[config.mk]
export PLATFORM = ihp-sg13g2
export DESIGN_NAME = smp_seq_ctrl
export DESIGN_NICKNAME = d
export VERILOG_FILES = /design/src/rtl/smp_pkg.sv /design/src/rtl/smp_down_cnt.sv /design/src/rtl/smp_seq_ctrl.sv
export SDC_FILE = /design/constraint.sdc
export NUM_CORES = 1
export LEC_CHECK = 0
export BUFFER_PORTS_ARGS = -buffer_cell sg13g2_buf_4
export CAP_MARGIN = 20
export CORE_MARGIN = 22
export CORE_UTILIZATION = 30
export CTS_CLUSTER_SIZE = 6
export DETAILED_ROUTE_END_ITERATION = 16
export SYNTH_ARGS = -nofsm -noshare
export SYNTH_HDL_FRONTEND = slang
export SYNTH_SLANG_ARGS = --single-unit
[constraint.sdc]
create_clock -name clk -period 2.1 [get_ports clk]
set_input_delay 0.21 -clock clk [delete_from_list [all_inputs] [get_ports clk]]
set_output_delay 0.21 -clock clk [all_outputs]
set_load 0.02 [all_outputs]
[src/rtl/smp_pkg.sv]
// Shared types and constants for the sample/start sequencer.
// Latency: n/a (package only).
// Backpressure: n/a.
package smp_pkg;

  typedef enum logic [1:0] {
    IDLE    = 2'd0,
    SAMPLE  = 2'd1,
    CONVERT = 2'd2,
    GAP     = 2'd3
  } state_e;

  localparam logic [1:0] MODE_SINGLE = 2'd0;
  localparam logic [1:0] MODE_SCAN   = 2'd1;
  localparam logic [1:0] MODE_CONT   = 2'd2;

  // Largest of three values; used to size the shared phase counter.
  function automatic int max3(input int a, input int b, input int c);
    int m;
    m = (a > b) ? a : b;
    return (m > c) ? m : c;
  endfunction

endpackage

[src/rtl/smp_down_cnt.sv]
// Loadable down-counter that saturates at zero, with a zero flag.
// Latency: load and decrement take effect on the next rising edge.
// Backpressure: none; load has priority over decrement.
module smp_down_cnt #(
  parameter int W = 4
) (
  input  logic         clk,
  input  logic         rst_n,
  input  logic         load_i,
  input  logic [W-1:0] val_i,
  output logic         zero_o
);

  logic [W-1:0] cnt_q;

  // Load on request, otherwise count down and stick at zero.
  always_ff @(posedge clk) begin
    if (!rst_n) begin
      cnt_q <= '0;
    end else if (load_i) begin
      cnt_q <= val_i;
    end else if (cnt_q != '0) begin
      cnt_q <= cnt_q - W'(1);
    end
  end

  assign zero_o = (cnt_q == '0);

endmodule

[src/rtl/smp_seq_ctrl.sv]
// Sample/start sequencer for the SAR ADC: sampling pulse, conversion hold, round-robin channels.
// Latency: trig at edge k -> samp after k, start after k+max(samp_cyc,1); all outputs registered.
// Backpressure: trig accepted only in IDLE with eoc low; requests while busy are dropped.
module smp_seq_ctrl
  import smp_pkg::*;
#(
  parameter int N_CH    = 4,
  parameter int SCW     = 4,
  parameter int GAP_CYC = 2,
  parameter int TMO_CYC = 64,
  parameter int CHW     = (N_CH > 1) ? $clog2(N_CH) : 1
) (
  input  logic           clk,
  input  logic           rst_n,
  input  logic           en,
  input  logic [1:0]     mode,
  input  logic           trig,
  input  logic [SCW-1:0] samp_cyc,
  input  logic           eoc,
  output logic           samp,
  output logic           start,
  output logic [CHW-1:0] ch_sel,
  output logic           conv_done,
  output logic           timeout,
  output logic           scan_done,
  output logic           busy
);

  // One counter serves every phase, so it must hold the longest of them.
  localparam int CNT_MAX = max3((1 << SCW) - 1, GAP_CYC, TMO_CYC);
  localparam int CNTW    = $clog2(CNT_MAX + 1);

  localparam logic [CNTW-1:0] TMO_VAL  = CNTW'(TMO_CYC - 1);
  localparam logic [CNTW-1:0] GAP_VAL  = CNTW'(GAP_CYC);
  localparam logic [CHW-1:0]  LAST_CH  = CHW'(N_CH - 1);

  state_e          state_q, state_d;
  logic            samp_q, samp_d;
  logic            start_q, start_d;
  logic            conv_done_q, conv_done_d;
  logic            timeout_q, timeout_d;
  logic            scan_done_q, scan_done_d;
  logic            busy_q;
  logic [CHW-1:0]  ch_sel_q, ch_sel_d;
  logic            cnt_load;
  logic [CNTW-1:0] cnt_val;
  logic            cnt_zero;
  logic [CNTW-1:0] samp_val;
  logic            last_ch;

  // A zero sample length is treated as one cycle; counter holds length-1.
  assign samp_val = (samp_cyc == '0) ? '0 : CNTW'(samp_cyc - SCW'(1));
  assign last_ch  = (ch_sel_q == LAST_CH);

  smp_down_cnt #(.W(CNTW)) u_cnt (
    .clk    (clk),
    .rst_n  (rst_n),
    .load_i (cnt_load),
    .val_i  (cnt_val),
    .zero_o (cnt_zero)
  );

  // Next-state, next-output and counter-load decisions for every phase.
  always_comb begin
    state_d     = state_q;
    samp_d      = 1'b0;
    start_d     = 1'b0;
    conv_done_d = 1'b0;
    timeout_d   = 1'b0;
    scan_done_d = 1'b0;
    ch_sel_d    = ch_sel_q;
    cnt_load    = 1'b0;
    cnt_val     = '0;
    unique case (state_q)
      IDLE: begin
        if (!eoc && (trig || mode == MODE_CONT)) begin
          state_d  = SAMPLE;
          samp_d   = 1'b1;
          ch_sel_d = '0;
          cnt_load = 1'b1;
          cnt_val  = samp_val;
        end
      end
      SAMPLE: begin
        if (cnt_zero) begin
          state_d  = CONVERT;
          start_d  = 1'b1;
          cnt_load = 1'b1;
          cnt_val  = TMO_VAL;
        end else begin
          samp_d = 1'b1;
        end
      end
      CONVERT: begin
        // eoc is checked first so it wins over a coincident timeout.
        if (eoc) begin
          state_d     = GAP;
          conv_done_d = 1'b1;
          cnt_load    = 1'b1;
          cnt_val     = GAP_VAL;
        end else if (cnt_zero) begin
          state_d   = GAP;
          timeout_d = 1'b1;
          cnt_load  = 1'b1;
          cnt_val   = GAP_VAL;
        end else begin
          start_d = 1'b1;
        end
      end
      GAP: begin
        if (cnt_zero && !eoc) begin
          if (mode == MODE_SCAN && last_ch) begin
            scan_done_d = 1'b1;
            ch_sel_d    = '0;
            state_d     = IDLE;
          end else if (mode == MODE_SCAN || mode == MODE_CONT) begin
            if (last_ch) begin
              scan_done_d = 1'b1;
              ch_sel_d    = '0;
            end else begin
              ch_sel_d = ch_sel_q + CHW'(1);
            end
            state_d  = SAMPLE;
            samp_d   = 1'b1;
            cnt_load = 1'b1;
            cnt_val  = samp_val;
          end else begin
            state_d = IDLE;
          end
        end
      end
    endcase
    // Disable abandons whatever is in flight and parks everything at zero.
    if (!en) begin
      state_d     = IDLE;
      samp_d      = 1'b0;
      start_d     = 1'b0;
      conv_done_d = 1'b0;
      timeout_d   = 1'b0;
      scan_done_d = 1'b0;
      ch_sel_d    = '0;
      cnt_load    = 1'b1;
      cnt_val     = '0;
    end
  end

  // FSM state and registered outputs; reset overrides everything.
  always_ff @(posedge clk) begin
    if (!rst_n) begin
      state_q     <= IDLE;
      samp_q      <= 1'b0;
      start_q     <= 1'b0;
      conv_done_q <= 1'b0;
      timeout_q   <= 1'b0;
      scan_done_q <= 1'b0;
      busy_q      <= 1'b0;
      ch_sel_q    <= '0;
    end else begin
      state_q     <= state_d;
      samp_q      <= samp_d;
      start_q     <= start_d;
      conv_done_q <= conv_done_d;
      timeout_q   <= timeout_d;
      scan_done_q <= scan_done_d;
      busy_q      <= (state_d != IDLE);
      ch_sel_q    <= ch_sel_d;
    end
  end

  assign samp      = samp_q;
  assign start     = start_q;
  assign conv_done = conv_done_q;
  assign timeout   = timeout_q;
  assign scan_done = scan_done_q;
  assign busy      = busy_q;
  assign ch_sel    = ch_sel_q;

endmodule

==> results.py, run 1 <==
metrics = {
    "worst_setup_path": {
        "r2r_setup_slack_ns": 0.62,
        "r2r_start": "u_cnt.cnt_q[1]",
        "r2r-end": "u_cnt.cnt_q[1]",
        "crit_type": "reg2reg",
        "r2r_cells": 6,
        "worst_setup_path_start_kind": "flip-flop",
        "end_kind": "flip-flop",
        "crit_fanout": 8,
        "required_ns": 2.15,
        "cp.arrival_ns": 1.53,
    },
    "floorplan": {
        "taps": 0,
        "io_pins": 19,
        "die_area_um2": 16110,
        "row_count": 21,
        "core_um2": 6554,
        "die_w_um": 126.9,
        "initial_utilization_pct": 31.48,
        "fp.dieH_um": 126.9,
    },
    "logic_synthesis": {
        "synth_seq_area_share_pct": 40.37,
        "synth_top_cell_by_area": "dfrbpq_1",
        "synthTopCellsByArea": "dfrbpq_1 40%, a21oi_1 6.6%, nor3_1 5.7%",
        "synth.distinct_cells": 31,
        "synthesis.area_um2": 2063,
        "syn-instance-count": 140,
        "ys_seq_elements": 17,
        "syn_avg_cell_area_um2": 14.74,
        "yosysWarnings": 1,
        "synth_top_cell_area_share_pct": 40.37,
    },
    "hold_path": {
        "holdPathStages": 3,
        "holdPathEnd": "u_cnt.cnt_q[6]",
        "hp-start": "rst_n",
        "hold_path.class": "in2reg",
    },
    "routing": {
        "firstDrtPassIters": 4,
        "drt_iter0_drc": 41,
        "via_count": 1074,
        "wirelength_mm": 3.723,
        "drc": 0,
        "antenna_left": 0,
        "via_per_inst": 5.934,
        "post_drt_wl_per_cell_um": 20.57,
    },
    "final_layout": {
        "fillers": 432,
        "final_cell_mix": "23 x buf_4, 17 x dfrbpq_1, 17 x tiehi",
        "syn_to_final_growth_pct": 20.05,
        "seq_area_um2": 832.8,
        "mostFrequentLayoutCell": "buf_4",
        "nNetsFinal": 191,
        "antenna_cells": 0,
        "multi_input_area_um2": 1080,
        "drive_gt1_share_pct": 14.92,
    },
    "timing": {
        "max_freq_mhz": 676.6,
        "fin_ws_ns": 0.6221,
        "hold_viol": 0,
        "drv_fanout": 0,
        "whs_ns": 0.1882,
        "finalSetupViolCount": 0,
        "finalMaxSlewViolations": 0,
        "worst_pin_slew_ns": 0.2818,
        "tns_ns": 0,
        "relSlewSlack_pct": 88.76,
        "rsz0062_at_grt": "false",
        "min_period_ns": 1.478,
        "skew_ns": 0.003564,
        "fin_crit_sh_pct": 70.37,
    },
    "flow_run": {
        "drv_cap": 0,
    },
    "placed_design": {
        "dp.final_hpwl_mm": 3.065,
        "io_buffer_count": 18,
        "place_ws_ns": 0.6371,
        "gp_congestion": 0.4916,
    },
    "cts": {
        "clkLatencyLatePin_ns": 0.19,
        "ctsResizeCount": 0,
        "cts_buffer_depth": 2,
        "cts.clk_slew.worst_paths_ns": 0.04,
        "clockRootBuffer": "buf_4",
        "cts_tree": "done",
        "cts_buffers": 5,
        "hold_buffers": 0,
        "cts_setup_buffers": 0,
        "clock_sinks": 17,
        "htreeDepth": 2,
    },
    "global_route": {
        "grt_pass1_wl_mm": 6.321,
        "grt_remaining_overflow": 0,
        "grt_pass1_vias": 1092,
        "grt_usage_pct": 3.512,
        "antenna_found_initial": 0,
        "grt_max_degree": 9,
    },
    "pwr": {
        "p_sw_share_pct": 24.40,
        "p_comb_share_pct": 23.7,
        "switching_power_mw": 0.2084,
        "power_density_nw_per_um2": 344.7,
        "ir_drop_uv": 1656,
        "p_leak_nw": 263.2,
        "p_int_mw": 0.6452,
        "clockPowerShare_pct": 19.5,
        "seqPwrFrac_pct": 56.7,
    },
    "run_status": {
        "status": "completed",
    },
}
-- kinds of logic (layout without fill, tap and decap cells) --
kind of cell / after synthesis / in the layout / synth area share [%]
and+or+nand+nor: 65 / 65 / 29.99
AOI/OAI and AO/OA: 38 / 38 / 19.52
DFF: 17 / 17 / 40.37
buffers and inverters: 15 / 40 / 6.948
xor gates and xnor gates: 4 / 4 / 2.815
other: 1 / 17 / 0.3518
-- worst max path at each step --
stage | start | end | slack (ns) | cells past startpoint
3_3_place_gp | u_cnt.cnt_q[1] | u_cnt.cnt_q[1] | 0.69 | 6
2_1_floorplan | u_cnt.cnt_q[1] | u_cnt.cnt_q[5] | 0.97 | 6
6_report | u_cnt.cnt_q[1] | u_cnt.cnt_q[1] | 0.62 | 6
5_1_grt | u_cnt.cnt_q[1] | u_cnt.cnt_q[1] | 0.53 | 6
4_1_cts | u_cnt.cnt_q[1] | u_cnt.cnt_q[1] | 0.62 | 6
3_5_place_dp | u_cnt.cnt_q[1] | u_cnt.cnt_q[1] | 0.64 | 6
-- synth_stat cells --
library cell / instances
a22oi_1: 2
buf_8: 2
and4_1: 1
and2_1: 6
buf_2: 3
or2_1: 3
buf_1: 3
nand2_2: 1
or3_1: 3
nor3_2: 1
nor2b_1: 3
nand3_1: 5
xnor2_1: 2
a21o_1: 3
nand2b_1: 2
nor2_1: 6
dfrbpq_1: 17
nand2_1: 10
a221oi_1: 8
nor3_1: 13
nand4_1: 6
o21ai_1: 10
tiehi: 1
xor2_1: 2
and3_1: 1
inv_1: 6
nor4_1: 2
and2_2: 1
nor4_2: 1
a21oi_1: 15
buf_4: 1
-- registers in the layout (all words and copies together) (netlist names) --
register	cells
scan_done	1
timeout	1
u_cnt.cnt_q	7
samp	1
conv_done	1
state_q	2
ch_sel	2
busy	1
start	1
-- worst max-delay path: stages (launching register included) --
cell,delay [ns]
dfrbpq_1,0.21
nor4_2,0.24
and2_2,0.19
buf_1,0.16
nand3_1,0.29
a21o_1,0.19
a21oi_1,0.08
-- routing by layer --
metal	vias up	GRT usage, %	wire [um]
Metal1	586	-	-
Metal2	463	8.181	1857
Metal3	25	6.103	1798
Metal4	0	0	68
Metal5	-	0	0
-- power by group through the flow --
stage / Sequential [mW] / Clock [mW] / Combinational (mW)
after CTS: 0.484 / 0.174 / 0.200
after detailed placement: 0.489 / 0 / 0.198
final: 0.484 / 0.167 / 0.202
after global routing: 0.486 / 0.190 / 0.223
after global placement: 0.489 / 0 / 0.199
after floorplan: 0.488 / 0 / 0.169
-- metrics by stage --
step	instances	power, mW	util, %	instance area (um2)
2_1_floorplan	156	0.6570	-	2179
3_3_place_gp	173	0.6878	36.43	2388
3_5_place_dp	173	0.6879	36.43	2388
4_1_cts	181	0.8591	37.79	2477
5_1_grt	181	0.8990	37.79	2477
6_report	181	0.8538	37.79	2477
-- area by class of cell --
class | count | share of cell area (%)
clock buffer | 5 | 2.930
inverter | 6 | 1.319
sequential | 17 | 33.63
multi-input combinational | 107 | 43.59
tie | 17 | 4.982
clock inverter | 3 | 0.6593
timing repair buffer | 26 | 12.89
Note: power is estimated with default switching activity, not from simulation.
==> run 2: changes to the inputs <==
==> constraint.sdc (replaced) <==
create_clock -name clk -period 1.3 [get_ports clk]
set_input_delay 0.13 -clock clk [delete_from_list [all_inputs] [get_ports clk]]
set_output_delay 0.13 -clock clk [all_outputs]
set_load 0.02 [all_outputs]
==> run 2 against run 1 <==
Net effect:
- worst hold slack lost 0.077 ns
- clock skew grew 0.0033 ns
- critical endpoint is now u_cnt.cnt_q[0]
- non-clock buffer count grew 13
- highest routed layer unchanged
- sequential share of layout area shrank 1.4 points
==> results.py, run 2 (synthesis results as in run 1) <==
metrics = {
    "floorplan": {
        "die_w_um": 126.9,
        "die_area_um2": 16110,
        "row_count": 21,
        "initial_utilization_pct": 31.48,
        "core_um2": 6554,
        "fp.dieH_um": 126.9,
        "taps": 0,
        "io_pins": 19,
    },
    "worst_setup_path": {
        "cp_top_family": "simple AND/OR/NAND/NOR gates",
        "crit_fanout": 4,
        "required_ns": 1.35,
        "worst_setup_path_start_kind": "flip-flop",
        "cp.arrival_ns": 1.22,
        "max_stage_delay_ns": 0.21,
        "path_depth": 7,
        "crit_chain": "nor4_2 -> buf_1 -> nand2_2 -> nor3_2 -> buf_1 -> a221oi_1 -> a21oi_1",
        "slowest_stage": "dfrbpq_1",
        "critPathBufInv": 2,
        "r2r_cells": 7,
        "cpMostUsedCell": "buf_1",
        "end_kind": "flip-flop",
        "crit_type": "reg2reg",
    },
    "timing": {
        "drv_fanout": 0,
        "worst_pin_slew_ns": 0.2640,
        "rsz0062_at_grt": "false",
        "relSlewSlack_pct": 89.47,
        "finalSetupViolCount": 0,
        "hold_viol": 0,
        "skew_ns": 0.006830,
        "fin_crit_sh_pct": 89.42,
        "tns_ns": 0,
        "finalMaxSlewViolations": 0,
        "max_freq_mhz": 860.3,
        "min_period_ns": 1.162,
    },
    "placed_design": {
        "gp_congestion": 0.4918,
        "dp.final_hpwl_mm": 3.225,
        "io_buffer_count": 18,
    },
    "routing": {
        "post_drt_wl_per_cell_um": 20.16,
        "antenna_left": 0,
        "wirelength_mm": 3.912,
        "firstDrtPassIters": 5,
        "drc": 0,
        "via_count": 1092,
        "drt_iter0_drc": 73,
        "via_per_inst": 5.629,
    },
    "final_layout": {
        "drive_gt1_share_pct": 15.46,
        "antenna_cells": 0,
        "nNetsFinal": 204,
        "syn_to_final_growth_pct": 25.15,
        "final_cell_mix": "23 x buf_4, 19 x buf_1, 17 x dfrbpq_1, 17 x tiehi, 15 x a21oi_1",
        "largest_register_ffs": 7,
        "mostFrequentLayoutCell": "buf_4",
        "fillers": 430,
        "regMostFlops": "u_cnt.cnt_q",
    },
    "cts": {
        "clock_sinks": 17,
        "ctsResizeCount": 0,
        "cts.clk_slew.worst_paths_ns": 0.04,
        "hold_buffers": 0,
        "cts_setup_buffers": 0,
        "cts_tree": "done",
        "clockRootBuffer": "buf_4",
        "cts_buffers": 5,
        "clkLatencyLatePin_ns": 0.19,
        "cts_buffer_depth": 2,
        "htreeDepth": 2,
    },
    "global_route": {
        "grt_remaining_overflow": 0,
        "grt_pass1_vias": 1191,
        "antenna_found_initial": 0,
        "grt_max_degree": 9,
        "grt_pass1_wl_mm": 6.638,
        "grt_usage_pct": 3.684,
    },
    "pwr": {
        "p_leak_nw": 256.6,
        "power_density_nw_per_um2": 547.6,
        "ir_drop_uv": 8047,
        "power_mw": 1.414,
    },
    "hold_path": {
        "hold_path.class": "in2reg",
        "holdPathStages": 3,
    },
    "run_status": {
        "status": "completed",
    },
    "flow_run": {
        "drv_cap": 0,
    },
}
==> run 2: changes by cell type in the layout (fill, tap and decap cells not counted), sizes merged <==
cell / change
buf: +13
==> run 2: through the flow <==
step           cells  hold slack [ns]  setup WS [ns]  util (%)  cell area, um2
2_1_floorplan    156           0.2196         0.1653         -            2179
3_3_place_gp     186           0.2697         0.1105     37.93            2486
3_5_place_dp     186           0.2715         0.1133     37.93            2486
4_1_cts          194           0.1039        0.09906     39.29            2575
5_1_grt          194           0.1115        0.02044     39.40            2582
6_report         194           0.1116         0.1376     39.40            2582
==> run 2: final cells by class <==
cell class	instances	area, um2	area share, %
sequential	17	832.8	32.26
multi-input combinational	107	1087	42.09
clock buffer	5	72.58	2.811
clock inverter	3	16.33	0.6325
inverter	6	32.66	1.265
tie	17	123.4	4.779
timing repair buffer	39	417.3	16.16
==> run 2: worst reg2reg max path, stage delays in order, from the launching register on <==
cell and delay, ns:
dfrbpq_1 0.21, nor4_2 0.17, buf_1 0.14, nand2_2 0.10, nor3_2 0.13, buf_1 0.11
a221oi_1 0.08, a21oi_1 0.10
==> run 2: worst paths after layout <==
| kind | startpoint | to | slack [ns] |
|---|---|---|---|
| worst min register to register | u_cnt.cnt_q[6] | u_cnt.cnt_q[6] | 0.29 |
| worst max-delay path | u_cnt.cnt_q[1] | u_cnt.cnt_q[0] | 0.14 |
| worst min-delay path | rst_n | u_cnt.cnt_q[6] | 0.11 |
| worst max register to register | u_cnt.cnt_q[1] | u_cnt.cnt_q[0] | 0.14 |
==> run 2: layer usage <==
layer	vias up	routed length, um	global-route usage (%)
Metal3	16	1873	6.439
Metal2	462	1974	8.447
Metal1	614	-	-
Metal5	-	0	0
Metal4	0	64	0.08860
==> run 2: power by group <==
part | switching (mW) | total (mW) | internal (mW)
sequential | 0.0238 | 0.783 | 0.759
clock | 0.126 | 0.274 | 0.148
combinational | 0.202 | 0.356 | 0.154
==> run 3: changes to the inputs <==
--- a/config.mk
+++ b/config.mk
@@ -8,9 +8,10 @@
 export BUFFER_PORTS_ARGS = -buffer_cell sg13g2_buf_4
 export CAP_MARGIN = 20
 export CORE_MARGIN = 22
-export CORE_UTILIZATION = 30
+export CORE_UTILIZATION = 51
 export CTS_CLUSTER_SIZE = 6
 export DETAILED_ROUTE_END_ITERATION = 16
+export PLACE_DENSITY = 0.76
 export SYNTH_ARGS = -nofsm -noshare
 export SYNTH_HDL_FRONTEND = slang
 export SYNTH_SLANG_ARGS = --single-unit
==> run 3 against run 2 <==
Net effect:
- sequential cell count did not move
- design area fell by 1.8%
- largest power group unchanged
- register-to-register slack got worse by 0.05 ns
- utilization rose by 27 points
- via count rose by 4.7%
- critical path type unchanged
- routed wire length rose by 3.7%
- critical endpoint is now u_cnt.cnt_q[1]
- critical path depth did not move
- die area fell by 28%
- cell count fell by 2.1%
- global-route usage rose by 1.6 points
- sequential share of layout area rose by 0.72 points
==> results.py, run 3 (synthesis results as in run 1) <==
metrics = {
    "final_layout": {
        "syn_to_final_growth_pct": 22.96,
        "regMostFlops": "u_cnt.cnt_q",
        "antenna_cells": 0,
        "final_cell_mix": "19 x buf_4, 17 x tiehi, 15 x a21oi_1, 15 x dfrbpq_1, 13 x nor3_1",
        "fin_cells": 190,
        "finalCoreUtilization_pct": 66.19,
        "seq_area_um2": 836.4,
        "multi_input_area_um2": 1083,
        "drive_gt1_share_pct": 18.42,
        "largest_register_ffs": 7,
        "fillers": 202,
        "nNetsFinal": 200,
        "mostFrequentLayoutCell": "buf_4",
    },
    "placed_design": {
        "io_buffer_count": 18,
        "dp.final_hpwl_mm": 3.324,
        "place_ws_ns": 0.04061,
        "dp.cells": 178,
        "gp_congestion": 0.5025,
    },
    "cts": {
        "clock_sinks": 17,
        "cts_tree": "done",
        "cts.clk_slew.worst_paths_ns": 0.05,
        "cts_buffer_depth": 2,
        "clockRootBuffer": "buf_2",
        "hold_buffers": 0,
        "clkLatencyLatePin_ns": 0.20,
        "htreeDepth": 2,
        "cts_buffers": 5,
    },
    "timing": {
        "hold_viol": 0,
        "relSlewSlack_pct": 89.78,
        "drv_fanout": 0,
        "finalMaxSlewViolations": 0,
        "fin_crit_sh_pct": 93.57,
        "skew_ns": 0.01114,
        "worst_pin_slew_ns": 0.2562,
        "whs_ns": 0.1083,
        "min_period_ns": 1.216,
        "finalSetupViolCount": 0,
        "max_freq_mhz": 822.1,
        "fin_ws_ns": 0.08353,
    },
    "global_route": {
        "grt_pass1_wl_mm": 6.660,
        "grt_usage_pct": 5.309,
        "grt_pass1_vias": 1127,
        "antenna_found_initial": 0,
        "grt_max_degree": 9,
        "grt_remaining_overflow": 0,
    },
    "pwr": {
        "power_density_nw_per_um2": 536.4,
        "p_leak_nw": 93.20,
        "ir_drop_uv": 4223,
        "power_mw": 1.361,
    },
    "hold_path": {
        "holdPathEnd": "u_cnt.cnt_q[6]",
        "hp-start": "rst_n",
        "holdPathStages": 3,
        "hold_path.class": "in2reg",
    },
    "routing": {
        "antenna_left": 0,
        "post_drt_wl_per_cell_um": 21.35,
        "drc": 0,
        "wirelength_mm": 4.057,
        "via_count": 1143,
        "drt_iter0_drc": 91,
        "via_per_inst": 6.016,
        "firstDrtPassIters": 4,
    },
    "worst_setup_path": {
        "end_kind": "flip-flop",
        "required_ns": 1.36,
        "worst_setup_path_start_kind": "flip-flop",
        "r2r-end": "u_cnt.cnt_q[1]",
        "r2r_setup_slack_ns": 0.08,
        "r2r_start": "u_cnt.cnt_q[3]",
        "r2r_cells": 7,
        "cp.arrival_ns": 1.28,
        "crit_fanout": 6,
        "crit_type": "reg2reg",
    },
    "flow_run": {
        "drv_cap": 0,
    },
    "floorplan": {
        "initial_utilization_pct": 53.84,
        "fp.dieH_um": 107.6,
        "die_area_um2": 11580,
        "taps": 0,
        "die_w_um": 107.6,
        "core_um2": 3832,
        "row_count": 16,
        "io_pins": 19,
    },
    "run_status": {
        "status": "completed",
    },
}
run 3: cell types whose count changed in the layout (fill, tap and decap cells not counted), sizes merged:
cell  previous run  this run
buf             44        40
run 3: worst max-delay path, cell delays in order, from the launching register on:
cell and delay, ns:
dfrbpq_1 0.22, nor4_2 0.23, and2_2 0.20, buf_2 0.11, a22oi_1 0.08, buf_1 0.11
and2_1 0.08, a21oi_1 0.06
run 3: metal layers:
| layer | global-route usage, % | wire [um] | vias up |
|---|---|---|---|
| Metal5 | 0 | 0 | - |
| Metal4 | 0 | 132 | 0 |
| Metal3 | 7.767 | 1697 | 34 |
| Metal2 | 14.35 | 2227 | 505 |
| Metal1 | - | - | 604 |
run 3: where the power goes:
part           switching, mW  internal, mW
Combinational          0.209         0.161
Clock                  0.123        0.0833
Sequential            0.0263         0.757
run 3: worst max path at each step:
stage                   startpoint             end  slack, ns
floorplan           u_cnt.cnt_q[1]  u_cnt.cnt_q[5]       0.17
global route            state_q[0]  u_cnt.cnt_q[5]     -0.003
global placement    u_cnt.cnt_q[1]  u_cnt.cnt_q[1]       0.09
finish              u_cnt.cnt_q[3]  u_cnt.cnt_q[1]       0.08
CTS                 u_cnt.cnt_q[1]  u_cnt.cnt_q[1]       0.02
detailed placement  u_cnt.cnt_q[1]  u_cnt.cnt_q[1]       0.04
run 3: timing repair:
action                     CTS  global route
setup buffers                0             4
resized for setup            0             4
setup endpoints to repair    0             6
run 3: through the flow:
| step | setup TNS (ns) | area, um2 |
|---|---|---|
| floorplan | 0 | 2179 |
| global placement | 0 | 2433 |
| detailed placement | 0 | 2433 |
| CTS | 0 | 2495 |
| global route | -0.003079 | 2537 |
| finish | 0 | 2537 |
run 3: final cells by class:
cell class	instances	share of cell area, %
inverter	6	1.288
sequential	17	32.98
tie	17	4.864
multi-input combinational	107	42.70
clock inverter	3	0.6438
timing repair buffer	35	15.74
clock buffer	5	1.788
